This design was run with modified .lib files in place of the original ASAP7 PDK's. Gate delays, capacitances and power were changed (see the excerpt below), so these are not the results of the original ASAP7. The PDK's .lef, .gds and wire RC files are unchanged.

<file path="src/rtl/instr_encode_writer_if.sv">
// Descriptor-in / IMEM-write-out handshake bundle for the RV32I encoder.
// master = descriptor source and IMEM sink; slave = the encoder.
interface instr_encode_writer_if;
    logic        in_valid;
    logic        in_ready;
    logic [3:0]  in_kind;
    logic [2:0]  in_func3;
    logic        in_func2;
    logic [4:0]  in_rd;
    logic [4:0]  in_rs1;
    logic [4:0]  in_rs2;
    logic [31:0] in_imm;
    logic        in_last;
    logic        out_valid;
    logic        out_ready;
    logic [31:0] out_addr;
    logic [31:0] out_instr;

    modport master (
        output in_valid, in_kind, in_func3, in_func2, in_rd, in_rs1, in_rs2,
               in_imm, in_last, out_ready,
        input  in_ready, out_valid, out_addr, out_instr
    );

    modport slave (
        input  in_valid, in_kind, in_func3, in_func2, in_rd, in_rs1, in_rs2,
               in_imm, in_last, out_ready,
        output in_ready, out_valid, out_addr, out_instr
    );
endinterface

</file>
<file path="src/rtl/instr_encode_writer.sv">
// Sequential RV32I encoder: turns compact op descriptors into 32-bit words
// and streams them to IMEM at BASE_ADDR + 4*index through one register stage.
//
// state | meaning
// IDLE  | waiting for start after reset
// RUN   | accepting and encoding descriptors
// DONE  | program finished (in_last seen or window full); start restarts
module instr_encode_writer #(
    parameter int          ADDR_W    = 12,
    parameter logic [31:0] BASE_ADDR = 32'h1000_0000
) (
    input  logic                  clk,
    input  logic                  rst_n,
    input  logic                  start,
    instr_encode_writer_if.slave  bus,
    output logic                  done,
    output logic                  err_illegal,
    output logic                  err_align,
    output logic                  err_full
);
    localparam logic [31:0] NOP = 32'h0000_0013;

    typedef enum logic [1:0] {IDLE, RUN, DONE} state_t;

    state_t              state_q, state_d;
    logic [ADDR_W-1:0]   idx_q, idx_d;
    logic                out_valid_q, out_valid_d;
    logic [31:0]         out_addr_q, out_addr_d;
    logic [31:0]         out_instr_q, out_instr_d;
    logic                err_illegal_q, err_illegal_d;
    logic                err_align_q, err_align_d;
    logic                err_full_q, err_full_d;

    logic        accept;
    logic [31:0] enc;
    logic        illegal;
    logic        misalign;
    logic [2:0]  f3;
    logic [31:0] imm;

    assign f3  = bus.in_func3;
    assign imm = bus.in_imm;

    assign bus.in_ready  = (state_q == RUN) && (!out_valid_q || bus.out_ready);
    assign accept        = bus.in_valid && bus.in_ready;
    assign bus.out_valid = out_valid_q;
    assign bus.out_addr  = out_addr_q;
    assign bus.out_instr = out_instr_q;
    assign done          = (state_q == DONE);
    assign err_illegal   = err_illegal_q;
    assign err_align     = err_align_q;
    assign err_full      = err_full_q;

    // Encode the presented descriptor; illegal ones collapse to a NOP.
    always_comb begin
        enc      = NOP;
        illegal  = 1'b0;
        misalign = 1'b0;
        case (bus.in_kind)
            4'd0: begin
                illegal = bus.in_func2 && (f3 != 3'b000) && (f3 != 3'b101);
                enc = {1'b0, bus.in_func2, 5'b0, bus.in_rs2, bus.in_rs1, f3, bus.in_rd, 7'b0110011};
            end
            4'd1: begin
                illegal = bus.in_func2 && (f3 != 3'b101);
                if (f3 == 3'b001 || f3 == 3'b101)
                    enc = {1'b0, bus.in_func2, 5'b0, imm[4:0], bus.in_rs1, f3, bus.in_rd, 7'b0010011};
                else
                    enc = {imm[11:0], bus.in_rs1, f3, bus.in_rd, 7'b0010011};
            end
            4'd2: begin
                illegal = (f3 == 3'b011) || (f3 == 3'b110) || (f3 == 3'b111);
                enc = {imm[11:0], bus.in_rs1, f3, bus.in_rd, 7'b0000011};
            end
            4'd3: begin
                illegal = (f3 > 3'b010);
                enc = {imm[11:5], bus.in_rs2, bus.in_rs1, f3, imm[4:0], 7'b0100011};
            end
            4'd4: begin
                illegal  = (f3 == 3'b010) || (f3 == 3'b011);
                misalign = imm[0];
                enc = {imm[12], imm[10:5], bus.in_rs2, bus.in_rs1, f3, imm[4:1], imm[11], 7'b1100011};
            end
            4'd5: enc = {imm[31:12], bus.in_rd, 7'b0010111};
            4'd6: enc = {imm[31:12], bus.in_rd, 7'b0110111};
            4'd7: begin
                misalign = imm[0];
                enc = {imm[20], imm[10:1], imm[11], imm[19:12], bus.in_rd, 7'b1101111};
            end
            4'd8: enc = {imm[11:0], bus.in_rs1, 3'b000, bus.in_rd, 7'b1100111};
            default: illegal = 1'b1;
        endcase
        if (illegal) begin
            enc      = NOP;
            misalign = 1'b0;
        end
    end

    // Next-state, word index, output stage and sticky error flags.
    always_comb begin
        state_d       = state_q;
        idx_d         = idx_q;
        out_valid_d   = out_valid_q;
        out_addr_d    = out_addr_q;
        out_instr_d   = out_instr_q;
        err_illegal_d = err_illegal_q;
        err_align_d   = err_align_q;
        err_full_d    = err_full_q;

        if (bus.out_ready)
            out_valid_d = 1'b0;

        case (state_q)
            IDLE, DONE: begin
                if (start) begin
                    state_d       = RUN;
                    idx_d         = '0;
                    err_illegal_d = 1'b0;
                    err_align_d   = 1'b0;
                    err_full_d    = 1'b0;
                end
            end
            RUN: begin
                if (accept) begin
                    out_valid_d   = 1'b1;
                    out_addr_d    = BASE_ADDR + {{(30-ADDR_W){1'b0}}, idx_q, 2'b00};
                    out_instr_d   = enc;
                    idx_d         = idx_q + ADDR_W'(1);
                    err_illegal_d = err_illegal_q | illegal;
                    err_align_d   = err_align_q | misalign;
                    if (bus.in_last) begin
                        state_d = DONE;
                    end else if (&idx_q) begin
                        err_full_d = 1'b1;
                        state_d    = DONE;
                    end
                end
            end
            default: state_d = IDLE;
        endcase
    end

    // State and output registers; reset drops any pending word.
    always_ff @(posedge clk or negedge rst_n) begin
        if (!rst_n) begin
            state_q       <= IDLE;
            idx_q         <= '0;
            out_valid_q   <= 1'b0;
            out_addr_q    <= BASE_ADDR;
            out_instr_q   <= 32'h0;
            err_illegal_q <= 1'b0;
            err_align_q   <= 1'b0;
            err_full_q    <= 1'b0;
        end else begin
            state_q       <= state_d;
            idx_q         <= idx_d;
            out_valid_q   <= out_valid_d;
            out_addr_q    <= out_addr_d;
            out_instr_q   <= out_instr_d;
            err_illegal_q <= err_illegal_d;
            err_align_q   <= err_align_d;
            err_full_q    <= err_full_d;
        end
    end
endmodule

</file>
<file path="src/flat_wrapper.sv">
// flat-port wrapper written by rule: the top's interface ports become plain ports
module instr_encode_writer_flat 
#(
    parameter int          ADDR_W    = 12,
    parameter logic [31:0] BASE_ADDR = 32'h1000_0000
)
  (clk, rst_n, start, done, err_illegal, err_align, err_full, bus_in_valid, bus_in_kind, bus_in_func3, bus_in_func2, bus_in_rd, bus_in_rs1, bus_in_rs2, bus_in_imm, bus_in_last, bus_out_ready, bus_in_ready, bus_out_valid, bus_out_addr, bus_out_instr);
  instr_encode_writer_if bus_i ();
  input  logic clk;
  input  logic rst_n;
  input  logic start;
  output logic done;
  output logic err_illegal;
  output logic err_align;
  output logic err_full;
  input wire logic [$bits(bus_i.in_valid)-1:0] bus_in_valid;
  input wire logic [$bits(bus_i.in_kind)-1:0] bus_in_kind;
  input wire logic [$bits(bus_i.in_func3)-1:0] bus_in_func3;
  input wire logic [$bits(bus_i.in_func2)-1:0] bus_in_func2;
  input wire logic [$bits(bus_i.in_rd)-1:0] bus_in_rd;
  input wire logic [$bits(bus_i.in_rs1)-1:0] bus_in_rs1;
  input wire logic [$bits(bus_i.in_rs2)-1:0] bus_in_rs2;
  input wire logic [$bits(bus_i.in_imm)-1:0] bus_in_imm;
  input wire logic [$bits(bus_i.in_last)-1:0] bus_in_last;
  input wire logic [$bits(bus_i.out_ready)-1:0] bus_out_ready;
  output wire logic [$bits(bus_i.in_ready)-1:0] bus_in_ready;
  output wire logic [$bits(bus_i.out_valid)-1:0] bus_out_valid;
  output wire logic [$bits(bus_i.out_addr)-1:0] bus_out_addr;
  output wire logic [$bits(bus_i.out_instr)-1:0] bus_out_instr;
  assign bus_i.in_valid = bus_in_valid;
  assign bus_i.in_kind = bus_in_kind;
  assign bus_i.in_func3 = bus_in_func3;
  assign bus_i.in_func2 = bus_in_func2;
  assign bus_i.in_rd = bus_in_rd;
  assign bus_i.in_rs1 = bus_in_rs1;
  assign bus_i.in_rs2 = bus_in_rs2;
  assign bus_i.in_imm = bus_in_imm;
  assign bus_i.in_last = bus_in_last;
  assign bus_i.out_ready = bus_out_ready;
  assign bus_in_ready = bus_i.in_ready;
  assign bus_out_valid = bus_i.out_valid;
  assign bus_out_addr = bus_i.out_addr;
  assign bus_out_instr = bus_i.out_instr;
  instr_encode_writer #(.ADDR_W(ADDR_W), .BASE_ADDR(BASE_ADDR)) u_core (.clk(clk), .rst_n(rst_n), .start(start), .bus(bus_i), .done(done), .err_illegal(err_illegal), .err_align(err_align), .err_full(err_full));
endmodule
</file>
<file path="config.mk">
export PLATFORM = asap7
export DESIGN_NAME = instr_encode_writer_flat
export DESIGN_NICKNAME = d
export VERILOG_FILES = /design/src/rtl/instr_encode_writer_if.sv /design/src/rtl/instr_encode_writer.sv /design/src/flat_wrapper.sv
export SDC_FILE = /design/constraint.sdc
export NUM_CORES = 1
export LEC_CHECK = 0
export BUFFER_PORTS_ARGS = -buffer_cell BUFx2_ASAP7_75t_R
export CORE_MARGIN = 0.75
export CORE_UTILIZATION = 35
export CORNER = WC
export DETAILED_ROUTE_END_ITERATION = 8
export GPL_TIMING_DRIVEN = 0
export PLACE_DENSITY = 0.59
export SLEW_MARGIN = 20
export SYNTH_ARGS = -nofsm -noshare
export SYNTH_HDL_FRONTEND = slang
export SYNTH_SLANG_ARGS = --single-unit
export WC_NLDM_LIB_FILES = /design/modified/asap7sc7p5t_AO_RVT_SS_nldm_211120.lib /design/modified/asap7sc7p5t_INVBUF_RVT_SS_nldm_220122.lib /design/modified/asap7sc7p5t_OA_RVT_SS_nldm_211120.lib /design/modified/asap7sc7p5t_SIMPLE_RVT_SS_nldm_211120.lib /design/modified/asap7sc7p5t_SEQ_RVT_SS_nldm_220123.lib
</file>
<file path="constraint.sdc">
# times in ps, capacitances in fF
create_clock -name clk -period 1160 [get_ports clk]
set_clock_uncertainty 15 [all_clocks]
set_input_delay 116 -clock clk [delete_from_list [all_inputs] [get_ports clk]]
set_output_delay 116 -clock clk [all_outputs]
set_load 1 [all_outputs]
</file>
<file path="asap7_excerpts/config.mk">
# Excerpt of asap7/config.mk
# A value set with ?= is a default, which the design's own settings replace.
export DONT_USE_CELLS          = *x1p*_ASAP7* *xp*_ASAP7*
export DONT_USE_CELLS          += SDF* ICG*
export PLACE_DENSITY ?= 0.60
export MIN_ROUTING_LAYER       ?= M2
export MIN_CLK_ROUTING_LAYER   ?= M4
export MAX_ROUTING_LAYER       ?= M7
</file>
<file path="asap7_excerpts/tech.lef">
# Excerpt of asap7/lef/asap7_tech_1x_201209.lef
LAYER M1
  TYPE ROUTING ;
  DIRECTION VERTICAL ;
  PITCH 0.036 ;
  WIDTH 0.018 ;
END M1
LAYER M2
  TYPE ROUTING ;
  DIRECTION HORIZONTAL ;
  WIDTH 0.018 ;
  PITCH 0.045 0.036 ;
END M2
LAYER M3
  TYPE ROUTING ;
  DIRECTION VERTICAL ;
  PITCH 0.036 ;
  WIDTH 0.018 ;
END M3
LAYER M4
  TYPE ROUTING ;
  DIRECTION HORIZONTAL ;
  PITCH 0.048 ;
  WIDTH 0.024 ;
END M4
LAYER M5
  TYPE ROUTING ;
  DIRECTION VERTICAL ;
  PITCH 0.048 ;
  WIDTH 0.024 ;
END M5
LAYER M6
  TYPE ROUTING ;
  DIRECTION HORIZONTAL ;
  PITCH 0.064 ;
  WIDTH 0.032 ;
END M6
LAYER M7
  TYPE ROUTING ;
  DIRECTION VERTICAL ;
  PITCH 0.064 ;
  WIDTH 0.032 ;
  TYPE ROUTING ;
  DIRECTION VERTICAL ;
END M7
# Excerpt of asap7/lef/asap7sc7p5t_28_R_1x_220121a.lef
SITE asap7sc7p5t
  CLASS CORE ;
  SIZE 0.054 BY 0.270 ;
END asap7sc7p5t
</file>
<file path="asap7_excerpts/setRC.tcl">
# Excerpt of asap7/setRC.tcl
# kohm/um and fF/um, for estimates until the routed wires are extracted.
set_layer_rc -layer M2 -resistance 4.62311E-02 -capacitance 1.84542E-01
set_layer_rc -layer M3 -resistance 3.63251E-02 -capacitance 1.53955E-01
set_layer_rc -layer M4 -resistance 2.03083E-02 -capacitance 1.89434E-01
set_layer_rc -layer M5 -resistance 1.93005E-02 -capacitance 1.71593E-01
set_layer_rc -layer M6 -resistance 1.18619E-02 -capacitance 1.76146E-01
set_layer_rc -layer M7 -resistance 1.25311E-02 -capacitance 1.47030E-01
set_wire_rc -signal -resistance 3.23151E-02 -capacitance 1.73323E-01
set_wire_rc -clock -resistance 5.13971E-02 -capacitance 1.44549E-01
</file>
<file path="asap7_excerpts/modified/cells.lib">
/* Modified .lib (not the original ASAP7 values) */
/* An excerpt, not the whole library; the values are the modified ones that the flow read. Cells:
   for some kinds of gate, the type with the most instances after synthesis. Some cells of the worst
   setup path after synthesis are included. Delay tables are given for some arcs of that path, cut
   to the rows and columns near its slews and loads. Of an arc's conditions, only those that set its
   delay on the path are kept. Further tables are examples, with their first few index points only.
   Units and nominal conditions, the same in each file, are given once. Other cells, attributes and
   tables are omitted. */
/* /design/modified/asap7sc7p5t_AO_RVT_SS_nldm_211120.lib (modified) */
library (asap7sc7p5t_AO_RVT_SS_nldm_211120) {
  delay_model : table_lookup;
  capacitive_load_unit (1,ff);
  leakage_power_unit : "1pW";
  time_unit : "1ps";
  voltage_unit : "1V";
  input_threshold_pct_fall : 50;
  input_threshold_pct_rise : 50;
  nom_voltage : 0.63;
  output_threshold_pct_fall : 50;
  output_threshold_pct_rise : 50;
  slew_lower_threshold_pct_fall : 10;
  slew_lower_threshold_pct_rise : 10;
  slew_upper_threshold_pct_fall : 90;
  slew_upper_threshold_pct_rise : 90;
  lu_table_template (delay_template_7x7_x1) {
    variable_1 : input_net_transition;
    variable_2 : total_output_net_capacitance;
  }
  cell (AO21x1_ASAP7_75t_R) {
    area : 0.08748;
    leakage_power () {
      value : 2090.2;
    }
    pin (Y) {
      direction : output;
      function : "(A1 * A2) + (B)";
      timing () {
        related_pin : "A2";
        timing_sense : positive_unate;
        timing_type : combinational;
        cell_fall (delay_template_7x7_x1) {
          index_1 ("10, 20, 40");
          index_2 ("1.44, 2.88");
          values ( \
            "47.1268, 57.9299", \
            "51.0685, 61.8998", \
            "58.8641, 69.7235" \
          );
        }
      }
    }
    pin (A1) {
      direction : input;
      capacitance : 0.596827;
      rise_capacitance : 0.596827;
      fall_capacitance : 0.58819;
    }
    pin (A2) {
      direction : input;
      capacitance : 0.612772;
      rise_capacitance : 0.612496;
      fall_capacitance : 0.612772;
    }
    pin (B) {
      direction : input;
      capacitance : 0.613804;
      rise_capacitance : 0.609396;
      fall_capacitance : 0.613804;
    }
  }
  cell (AO222x2_ASAP7_75t_R) {
    area : 0.17496;
    pin (Y) {
      direction : output;
      function : "(A1 * A2) + (B1 * B2) + (C1 * C2)";
      timing () {
        related_pin : "C1";
        timing_sense : positive_unate;
        timing_type : combinational;
        when : "(A1 * !A2 * B1 * !B2 * C2)";
        cell_fall (delay_template_7x7_x1) {
          index_1 ("40, 80");
          index_2 ("1.44, 2.88, 5.76");
          values ( \
            "94.8472, 104.25, 118.899", \
            "110.63, 119.973, 134.527" \
          );
        }
      }
    }
    pin (A1) {
      direction : input;
      capacitance : 0.586813;
      rise_capacitance : 0.58226;
      fall_capacitance : 0.586813;
    }
    pin (A2) {
      direction : input;
      capacitance : 0.552209;
      rise_capacitance : 0.552209;
      fall_capacitance : 0.551;
    }
    pin (B1) {
      direction : input;
      capacitance : 0.583249;
      rise_capacitance : 0.578109;
      fall_capacitance : 0.583249;
    }
    pin (B2) {
      direction : input;
      capacitance : 0.533881;
      rise_capacitance : 0.533881;
      fall_capacitance : 0.531819;
    }
    pin (C1) {
      direction : input;
      capacitance : 0.635039;
      rise_capacitance : 0.635039;
      fall_capacitance : 0.63389;
    }
    pin (C2) {
      direction : input;
      capacitance : 0.58473;
      rise_capacitance : 0.58473;
      fall_capacitance : 0.578391;
    }
  }
  cell (AO22x2_ASAP7_75t_R) {
    area : 0.1458;
    pin (Y) {
      direction : output;
      function : "(A1 * A2) + (B1 * B2)";
      timing () {
        related_pin : "B2";
        timing_sense : positive_unate;
        timing_type : combinational;
        when : "(!A1 * A2 * B1)";
        cell_fall (delay_template_7x7_x1) {
          index_1 ("20, 40, 80");
          index_2 ("1.44, 2.88");
          values ( \
            "57.9798, 65.3402", \
            "66.5024, 73.8637", \
            "81.2284, 88.8227" \
          );
        }
      }
    }
    pin (A1) {
      direction : input;
      capacitance : 0.546167;
      rise_capacitance : 0.546167;
      fall_capacitance : 0.5444;
    }
    pin (A2) {
      direction : input;
      capacitance : 0.599474;
      rise_capacitance : 0.595302;
      fall_capacitance : 0.599474;
    }
    pin (B1) {
      direction : input;
      capacitance : 0.585008;
      rise_capacitance : 0.585008;
      fall_capacitance : 0.577677;
    }
    pin (B2) {
      direction : input;
      capacitance : 0.630473;
      rise_capacitance : 0.630473;
      fall_capacitance : 0.630149;
    }
  }
}
/* /design/modified/asap7sc7p5t_INVBUF_RVT_SS_nldm_220122.lib (modified) */
library (asap7sc7p5t_INVBUF_RVT_SS_nldm_211120) {
  lu_table_template (delay_template_7x7_x1) {
    variable_1 : input_net_transition;
    variable_2 : total_output_net_capacitance;
  }
  power_lut_template (power_template_7x7_x1) {
    variable_1 : input_transition_time;
    variable_2 : total_output_net_capacitance;
  }
  cell (BUFx2_ASAP7_75t_R) {
    area : 0.0729;
    leakage_power () {
      value : 4262.13;
    }
    pin (Y) {
      direction : output;
      function : "A";
      internal_power () {
        related_pin : "A";
        rise_power (power_template_7x7_x1) {
          index_1 ("5, 10");
          index_2 ("1.44, 2.88");
          values ( \
            "0.180753, 0.188986", \
            "0.178254, 0.186211" \
          );
        }
      }
    }
    pin (A) {
      direction : input;
      capacitance : 0.440655;
      rise_capacitance : 0.440655;
      fall_capacitance : 0.440546;
    }
  }
  cell (BUFx4f_ASAP7_75t_R) {
    area : 0.11664;
    pin (Y) {
      direction : output;
      function : "A";
      timing () {
        related_pin : "A";
        timing_sense : positive_unate;
        timing_type : combinational;
        cell_fall (delay_template_7x7_x1) {
          index_1 ("10, 20");
          index_2 ("2.88, 5.76, 11.52");
          values ( \
            "23.6549, 27.5276, 34.1695", \
            "26.7423, 30.6091, 37.2506" \
          );
        }
      }
    }
    pin (A) {
      direction : input;
      capacitance : 0.825292;
      rise_capacitance : 0.825292;
      fall_capacitance : 0.824601;
    }
  }
  cell (INVx1_ASAP7_75t_R) {
    area : 0.04374;
    leakage_power () {
      value : 997.093;
    }
    pin (Y) {
      direction : output;
      function : "!A";
      timing () {
        related_pin : "A";
        timing_sense : negative_unate;
        timing_type : combinational;
        cell_rise (delay_template_7x7_x1) {
          index_1 ("5, 10, 20");
          index_2 ("0.72, 1.44");
          values ( \
            "11.2277, 16.5243", \
            "13.2272, 18.5604", \
            "17.1873, 22.6325" \
          );
        }
      }
    }
    pin (A) {
      direction : input;
      capacitance : 0.64243;
      rise_capacitance : 0.64243;
      fall_capacitance : 0.641704;
    }
  }
}
/* /design/modified/asap7sc7p5t_OA_RVT_SS_nldm_211120.lib (modified) */
library (asap7sc7p5t_OA_RVT_SS_nldm_211120) {
  lu_table_template (delay_template_7x7_x1) {
    variable_1 : input_net_transition;
    variable_2 : total_output_net_capacitance;
  }
  power_lut_template (power_template_7x7_x1) {
    variable_1 : input_transition_time;
    variable_2 : total_output_net_capacitance;
  }
  cell (OA211x2_ASAP7_75t_R) {
    area : 0.11664;
    pin (Y) {
      direction : output;
      function : "(A1 * B * C) + (A2 * B * C)";
      timing () {
        related_pin : "C";
        timing_sense : positive_unate;
        timing_type : combinational;
        when : "(A1 * A2 * B)";
        cell_fall (delay_template_7x7_x1) {
          index_1 ("5, 10, 20, 40");
          index_2 ("1.44, 2.88");
          values ( \
            "85.1737, 94.8979", \
            "87.6094, 97.2832", \
            "92.7939, 102.484", \
            "104.225, 113.861" \
          );
        }
      }
    }
    pin (A1) {
      direction : input;
      capacitance : 0.457043;
      rise_capacitance : 0.454555;
      fall_capacitance : 0.457043;
    }
    pin (A2) {
      direction : input;
      capacitance : 0.486217;
      rise_capacitance : 0.486217;
      fall_capacitance : 0.485763;
    }
    pin (B) {
      direction : input;
      capacitance : 0.368591;
      rise_capacitance : 0.368591;
      fall_capacitance : 0.363534;
    }
    pin (C) {
      direction : input;
      capacitance : 0.378908;
      rise_capacitance : 0.378908;
      fall_capacitance : 0.371952;
    }
  }
  cell (OA21x2_ASAP7_75t_R) {
    area : 0.10206;
    leakage_power () {
      value : 5365.71;
    }
    pin (Y) {
      direction : output;
      function : "(A1 * B) + (A2 * B)";
      internal_power () {
        related_pin : "B";
        when : "(!A1 * A2)";
        rise_power (power_template_7x7_x1) {
          index_1 ("5, 10");
          index_2 ("1.44, 2.88, 5.76");
          values ( \
            "0.176197, 0.183937, 0.191149", \
            "0.173732, 0.181199, 0.188535" \
          );
        }
      }
    }
    pin (A1) {
      direction : input;
      capacitance : 0.518135;
      rise_capacitance : 0.513414;
      fall_capacitance : 0.518135;
    }
    pin (A2) {
      direction : input;
      capacitance : 0.548353;
      rise_capacitance : 0.548353;
      fall_capacitance : 0.547566;
    }
    pin (B) {
      direction : input;
      capacitance : 0.536924;
      rise_capacitance : 0.536924;
      fall_capacitance : 0.530802;
    }
  }
}
/* /design/modified/asap7sc7p5t_SIMPLE_RVT_SS_nldm_211120.lib (modified) */
library (asap7sc7p5t_SIMPLE_RVT_SS_nldm_211120) {
  lu_table_template (delay_template_7x7_x1) {
    variable_1 : input_net_transition;
    variable_2 : total_output_net_capacitance;
  }
  cell (AND2x2_ASAP7_75t_R) {
    area : 0.08748;
    leakage_power () {
      value : 4562.09;
    }
    pin (Y) {
      direction : output;
      function : "(A * B)";
      timing () {
        related_pin : "A";
        timing_sense : positive_unate;
        timing_type : combinational;
        cell_rise (delay_template_7x7_x1) {
          index_1 ("5, 10");
          index_2 ("1.44, 2.88");
          values ( \
            "26.915, 32.3118", \
            "28.2713, 33.6654" \
          );
        }
      }
    }
    pin (A) {
      direction : input;
      capacitance : 0.51462;
      rise_capacitance : 0.51462;
      fall_capacitance : 0.502727;
    }
    pin (B) {
      direction : input;
      capacitance : 0.563946;
      rise_capacitance : 0.563371;
      fall_capacitance : 0.563946;
    }
  }
  cell (MAJx2_ASAP7_75t_R) {
    area : 0.13122;
    leakage_power () {
      value : 5919.43;
    }
    pin (Y) {
      direction : output;
      function : "(A * B) + (A * C) + (B * C)";
      timing () {
        related_pin : "A";
        timing_sense : positive_unate;
        timing_type : combinational;
        cell_rise (delay_template_7x7_x1) {
          index_1 ("5, 10");
          index_2 ("1.44, 2.88, 5.76");
          values ( \
            "36.4665, 43.2394, 54.9682", \
            "38.2207, 44.9748, 56.7178" \
          );
        }
      }
    }
    pin (A) {
      direction : input;
      capacitance : 0.566998;
      rise_capacitance : 0.566706;
      fall_capacitance : 0.566998;
    }
    pin (B) {
      direction : input;
      capacitance : 1.06715;
      rise_capacitance : 1.05859;
      fall_capacitance : 1.06715;
    }
    pin (C) {
      direction : input;
      capacitance : 0.900273;
      rise_capacitance : 0.900273;
      fall_capacitance : 0.898532;
    }
  }
  cell (NAND2x1_ASAP7_75t_R) {
    area : 0.08748;
    leakage_power () {
      value : 1927.61;
    }
    pin (Y) {
      direction : output;
      function : "(!A) + (!B)";
      timing () {
        related_pin : "A";
        timing_sense : negative_unate;
        timing_type : combinational;
        cell_rise (delay_template_7x7_x1) {
          index_1 ("5, 10");
          index_2 ("0.72, 1.44, 2.88");
          values ( \
            "14.0395, 18.4912, 27.2071", \
            "15.5816, 20.0715, 28.8236" \
          );
        }
      }
    }
    pin (A) {
      direction : input;
      capacitance : 0.860156;
      rise_capacitance : 0.860156;
      fall_capacitance : 0.829951;
    }
    pin (B) {
      direction : input;
      capacitance : 0.859733;
      rise_capacitance : 0.859647;
      fall_capacitance : 0.859733;
    }
  }
  cell (NOR2x1_ASAP7_75t_R) {
    area : 0.08748;
    leakage_power () {
      value : 2191.1;
    }
    pin (Y) {
      direction : output;
      function : "(!A * !B)";
      timing () {
        related_pin : "A";
        timing_sense : negative_unate;
        timing_type : combinational;
        cell_rise (delay_template_7x7_x1) {
          index_1 ("5, 10, 20");
          index_2 ("0.72, 1.44");
          values ( \
            "18.407, 24.5451", \
            "20.5614, 26.745", \
            "24.2909, 30.5208" \
          );
        }
      }
    }
    pin (A) {
      direction : input;
      capacitance : 0.799174;
      rise_capacitance : 0.776128;
      fall_capacitance : 0.799174;
    }
    pin (B) {
      direction : input;
      capacitance : 0.812306;
      rise_capacitance : 0.812306;
      fall_capacitance : 0.810841;
    }
  }
  cell (OR3x1_ASAP7_75t_R) {
    area : 0.08748;
    leakage_power () {
      value : 1670.42;
    }
    pin (Y) {
      direction : output;
      function : "(A) + (B) + (C)";
      timing () {
        related_pin : "A";
        timing_sense : positive_unate;
        timing_type : combinational;
        cell_rise (delay_template_7x7_x1) {
          index_1 ("5, 10, 20");
          index_2 ("0.72, 1.44");
          values ( \
            "15.9782, 20.026", \
            "17.4267, 21.4944", \
            "20.3154, 24.3616" \
          );
        }
      }
    }
    pin (A) {
      direction : input;
      capacitance : 0.411884;
      rise_capacitance : 0.411884;
      fall_capacitance : 0.411329;
    }
    pin (B) {
      direction : input;
      capacitance : 0.383177;
      rise_capacitance : 0.378232;
      fall_capacitance : 0.383177;
    }
    pin (C) {
      direction : input;
      capacitance : 0.383568;
      rise_capacitance : 0.376868;
      fall_capacitance : 0.383568;
    }
  }
  cell (TIEHIx1_ASAP7_75t_R) {
    area : 0.04374;
    leakage_power () {
      value : 2.30218;
    }
    pin (H) {
      direction : output;
      function : "1";
    }
  }
  cell (XOR2x2_ASAP7_75t_R) {
    area : 0.16038;
    leakage_power () {
      value : 5167.7;
    }
    pin (Y) {
      direction : output;
      function : "(A * !B) + (!A * B)";
      timing () {
        related_pin : "A";
        timing_sense : positive_unate;
        timing_type : combinational;
        when : "!B";
        cell_rise (delay_template_7x7_x1) {
          index_1 ("5, 10");
          index_2 ("1.44, 2.88, 5.76");
          values ( \
            "29.1569, 34.5461, 43.8317", \
            "30.4426, 35.8203, 45.0993" \
          );
        }
      }
    }
    pin (A) {
      direction : input;
      capacitance : 0.660859;
      rise_capacitance : 0.611135;
      fall_capacitance : 0.660859;
    }
    pin (B) {
      direction : input;
      capacitance : 0.702902;
      rise_capacitance : 0.702902;
      fall_capacitance : 0.696659;
    }
  }
}
/* /design/modified/asap7sc7p5t_SEQ_RVT_SS_nldm_220123.lib (modified) */
library (asap7sc7p5t_SEQ_RVT_SS_nldm_220123) {
  lu_table_template (delay_template_7x7) {
    variable_1 : input_net_transition;
    variable_2 : total_output_net_capacitance;
  }
  power_lut_template (passive_power_template_7x1) {
    variable_1 : input_transition_time;
  }
  cell (DFFASRHQNx1_ASAP7_75t_R) {
    area : 0.37908;
    leakage_power () {
      value : 6407.02;
    }
    pin (QN) {
      direction : output;
      function : "IQN";
      timing () {
        related_pin : "CLK";
        timing_sense : non_unate;
        timing_type : rising_edge;
        cell_rise (delay_template_7x7) {
          index_1 ("5, 10");
          index_2 ("0.72, 1.44, 2.88");
          values ( \
            "82.1981, 91.0607, 105.757", \
            "84.2059, 93.0845, 107.776" \
          );
        }
      }
    }
    pin (CLK) {
      direction : input;
      capacitance : 0.4904;
      rise_capacitance : 0.4904;
      fall_capacitance : 0.489737;
      internal_power () {
        when : "(!D * !RESETN * !SETN * !QN)";
        rise_power (passive_power_template_7x1) {
          index_1 ("5, 10");
          values ( \
            "0.184673, 0.183306" \
          );
        }
      }
    }
    pin (D) {
      direction : input;
      capacitance : 0.596426;
      rise_capacitance : 0.596426;
      fall_capacitance : 0.589513;
    }
    pin (RESETN) {
      direction : input;
      capacitance : 0.795548;
      rise_capacitance : 0.795548;
      fall_capacitance : 0.792205;
    }
    pin (SETN) {
      direction : input;
      capacitance : 1.15984;
      rise_capacitance : 1.15984;
      fall_capacitance : 1.15927;
    }
    ff (IQN,IQNN) {
      clear : "!SETN";
      clocked_on : "CLK";
      next_state : "!D";
      preset : "!RESETN";
    }
  }
}
</file>
Results with the modified .lib:
Use of the excerpt's cells after synthesis:

Instances and area
* DFFASRHQNx1: count 61, total area 23.124 um^2
* INVx1: count 61, total area 2.668 um^2
* BUFx2: count 46, total area 3.353 um^2
* OA21x2: count 30, total area 3.062 um^2
* AND2x2: count 28, total area 2.449 um^2
* NAND2x1: count 24, total area 2.100 um^2
* AO21x1: count 18, total area 1.575 um^2
* OR3x1: count 15, total area 1.312 um^2
* OA211x2: count 13, total area 1.516 um^2
* NOR2x1: count 8, total area 0.700 um^2
* AO222x2: count 4, total area 0.700 um^2
* AO22x2: count 4, total area 0.583 um^2
* XOR2x2: count 2, total area 0.321 um^2
* BUFx4f: count 2, total area 0.233 um^2
* MAJx2: count 1, total area 0.131 um^2
* TIEHIx1: count 1, total area 0.044 um^2
* other types (24): count 108, total area 12.830 um^2
* total: count 426, total area 56.702 um^2

Slew, load and delay along the worst setup path after synthesis:

Ideal clock, no wire load.

* path type: input -> register
* arrival at the input port: 116.0 ps

Arcs
* BUFx6f: pins A -> Y, edge in and out fall -> fall, input slew 0.0 ps, load capacitance 7.81 fF, arc delay 23.0 ps, arrival at the output 139.0 ps
* BUFx4f: pins A -> Y, edge in and out fall -> fall, input slew 17.3 ps, load capacitance 5.47 fF, arc delay 29.4 ps, arrival at the output 168.3 ps
* OA211x2: pins C -> Y, edge in and out fall -> fall, input slew 17.8 ps, load capacitance 0.61 fF, arc delay 86.1 ps, arrival at the output 254.4 ps
* AO21x1: pins A2 -> Y, edge in and out fall -> fall, input slew 31.2 ps, load capacitance 2.54 fF, arc delay 63.7 ps, arrival at the output 318.1 ps
* AO222x2: pins C1 -> Y, edge in and out fall -> fall, input slew 44.5 ps, load capacitance 0.63 fF, arc delay 91.3 ps, arrival at the output 409.4 ps
* AO22x2: pins B2 -> Y, edge in and out fall -> fall, input slew 28.8 ps, load capacitance 0.59 fF, arc delay 57.4 ps, arrival at the output 466.8 ps

* data arrival time: 466.8 ps
* data required time: 1130.2 ps
* setup slack: 663.4 ps

Results with the modified .lib:
==> results.sh <==
export IMPL_status="finished, final reports clean"
export IMPL_drv_slew=0
export IMPL_die_area_um2=202.4
export IMPL_ir_drop_uv=1004
export IMPL_async_reset_ff_share_pct=100.0
export IMPL_grt_pass1_vias=4405
export IMPL_drc=0
export IMPL_seqPwrFrac_pct=28.0
export IMPL_comb_power_share_pct=49.9
export IMPL_ant_nets=0
export IMPL_fmax_mhz=1970
export IMPL_path_max_fanout=10
export IMPL_p_int_mw=0.1590
export IMPL_clock_power_share_pct=22.1
export IMPL_hold_path_class="in2async"
export IMPL_ctsResizeCount=0
export IMPL_yosys_most_used_dff="DFFASRHQNx1"
export IMPL_synth_top_area_cell="DFFASRHQNx1"
export IMPL_period_share_pct=43.77
export IMPL_slew_headroom_pct=64.03
export IMPL_antenna_cells=0
export IMPL_start_util_pct=35.98
export IMPL_areaGrowthSynthToFinish_pct=29.47
export IMPL_ys_seq_area_share_pct=40.78
export IMPL_vias=4729
export IMPL_wl_um=1408
export IMPL_ys_types=40
export IMPL_avgSynthCellArea_um2=0.1331
export IMPL_fp_dieW_um=14.23
export IMPL_post_cts_setup_buffer_count=0
export IMPL_power_leakage_nw=1404
export IMPL_tightest_slew_ps=115.1
export IMPL_reg2reg_to="u_core.bus.out_instr[19]"
export IMPL_r2r_start="u_core.state_q[1]"
export IMPL_p_per_area_nw_per_um2=3281
export IMPL_fin_nets=687
export IMPL_h_tree_depth=3
export IMPL_ys_ff_latch=61
export IMPL_path_class="reg2reg"
export IMPL_first_pass_iters=4
export IMPL_ys_warn_count=1
export IMPL_clockBufferDepth=2
export IMPL_grt_usage_pct=8.630
export IMPL_grt_overflow=0
export IMPL_cp_end_kind="flip-flop"
export IMPL_drive_gt1_share_pct=43.42
export IMPL_ys_top_cells_by_area="DFFASRHQNx1 41%, BUFx2 5.9%, OA21x2 5.4%"
export IMPL_r2r_slack_ps=652
export IMPL_arrival_ps=536
export IMPL_syn_inst=426
export IMPL_port_buffers=108
export IMPL_vias_per_cell=6.541
export IMPL_syn_area_um2=56.70
export IMPL_grt_pass1_wl_um=2145
export IMPL_place_gp_congestion=0.5679
export IMPL_hold_buffers=0
export IMPL_drv_cap=0
export IMPL_cts_sinks=61
export IMPL_cts_made_buffers=9
export IMPL_wl_per_cell_um=1.947
export IMPL_post_synth_top_area_fraction_pct=40.78
export IMPL_sw_frac_of_total_pct=33.38
export IMPL_hold_viol=0
export IMPL_dieHeight_um=14.23
export IMPL_worstPathRequired_ps=1188
export IMPL_drtIter0Drc=85
export IMPL_pin_count=131
export IMPL_cts_tree="built"
export IMPL_clockRootBuffer="BUFx4"
export IMPL_core_area_um2=157.6
export IMPL_layout_min_cycle_time_ps=507.7
export IMPL_fill_cells=862
export IMPL_hpwl_um=1111
export IMPL_power_switching_mw=0.08040
export IMPL_final_cell_mix="153 x BUFx2, 62 x TIEHIx1, 61 x INVx1, 61 x DFFASRHQNx1, 30 x OA21x2"
export IMPL_setup_tns_ps=0
export IMPL_clk_latency_ps=77
export IMPL_reg2reg_depth=7
export IMPL_grt_max_degree=27
export IMPL_final_common_cell="BUFx2"
export IMPL_setup_violations_final=0
export IMPL_num_rows=46
export IMPL_clk_pin_slew_worst_paths_ps=31
export IMPL_start_kind="flip-flop"
export IMPL_cp_startpoint="u_core.state_q[1]"
export IMPL_rsz0062_at_grt="no"
export IMPL_utilization_pct=46.58
==> state kept, by name, summed over array words and instances (netlist names) <==
register,flops
u_core.err_illegal,1
u_core.bus.out_instr,31
u_core.err_align,1
u_core.err_full,1
u_core.bus.out_valid,1
u_core.bus.out_addr,12
u_core.state_q,2
u_core.idx_q,12
==> per-layer routing <==
layer / GRT usage, % / wire length, um
M5: 3.934 / 85
M2: 18.38 / 507
M3: 17.38 / 692
M6: 0 / 0
M7: 0 / 0
M4: 2.497 / 123
==> worst max path at each step <==
stage	to	cells after the start	slack [ps]
2_1_floorplan	u_core.bus.out_instr[21]	6	663
3_3_place_gp	u_core.bus.out_instr[28]	7	608
3_5_place_dp	u_core.bus.out_instr[27]	7	607
4_1_cts	u_core.bus.out_instr[19]	7	648
5_1_grt	u_core.bus.out_instr[19]	7	625
6_report	u_core.bus.out_instr[19]	7	652
==> synthesized netlist by cell type, types with 3 or more instances <==
master       instances
AO22x2               4
AO221x1             12
AND2x2              28
AND3x1              14
BUFx2               46
AOI211x1             3
BUFx3                7
AO222x2              4
OR4x1                7
AO32x1              15
AO22x1              16
OA211x2             13
AO21x1              18
NAND2x1             24
NOR2x1               8
AOI21x1              6
AND4x1               3
OAI21x1              6
OR2x2                4
OR3x1               15
DFFASRHQNx1         61
OA21x2              30
INVx1               61
==> cells by family (layout without fill, tap and decap cells) <==
logic type / Yosys count / after routing / share of synthesized area, %
AO/OA/AOI/OAI: 131 / 131 / 27.56
other: 2 / 81 / 0.1543
AND/OR/NAND/NOR: 109 / 109 / 17.82
adder cells (fa/ha/maj): 1 / 1 / 0.2314
flip-flops: 61 / 61 / 40.78
XOR/XNOR: 3 / 3 / 0.8485
buffers and inverters: 119 / 245 / 12.60
==> final cells by class <==
class	count	area, um^2	share of cell area (%)
Buffer	56	4.345	5.919
Clock buffer	12	1.764	2.403
Clock inverter	4	0.3353	0.4568
Inverter	63	2.799	3.813
Multi-Input combinational cell	244	26.35	35.89
Sequential cell	61	23.12	31.50
Tap cell	92	2.683	3.654
Tie cell	81	3.543	4.826
Timing Repair Buffer	110	8.471	11.54
==> power by group through the flow <==
| stage | Sequential, mW | Clock, mW | Combinational, mW |
|---|---|---|---|
| 6_report | 0.0674 | 0.0532 | 0.120 |
| 5_1_grt | 0.0684 | 0.0554 | 0.127 |
| 4_1_cts | 0.0675 | 0.0537 | 0.121 |
| 3_5_place_dp | 0.0684 | 0 | 0.121 |
| 3_3_place_gp | 0.0682 | 0 | 0.120 |
| 2_1_floorplan | 0.0671 | 0 | 0.0841 |
==> per-stage QoR <==
stage          setup slack (ps)  instance area [um^2]  hold slack [ps]  cells  power (mW)
2_1_floorplan             663.4                 60.16            68.48    505      0.1512
3_3_place_gp              607.8                 70.71            72.91    705      0.1878
3_5_place_dp              607.3                 71.31            72.87    707      0.1894
4_1_cts                   647.8                 73.41            15.91    723      0.2426
5_1_grt                   624.6                 73.41            12.82    723      0.2506
6_report                  652.3                 73.41            15.83    723      0.2408
==> worst max-delay path: stages, from the launching register on <==
cell and delay, ps:
DFFASRHQNx1 118, INVx1 30, OR4x1 27, BUFx2 41
BUFx2 51, BUFx2 57, BUFx2 62, AO22x1 70
No activity file was read; power rests on OpenSTA's default activity.
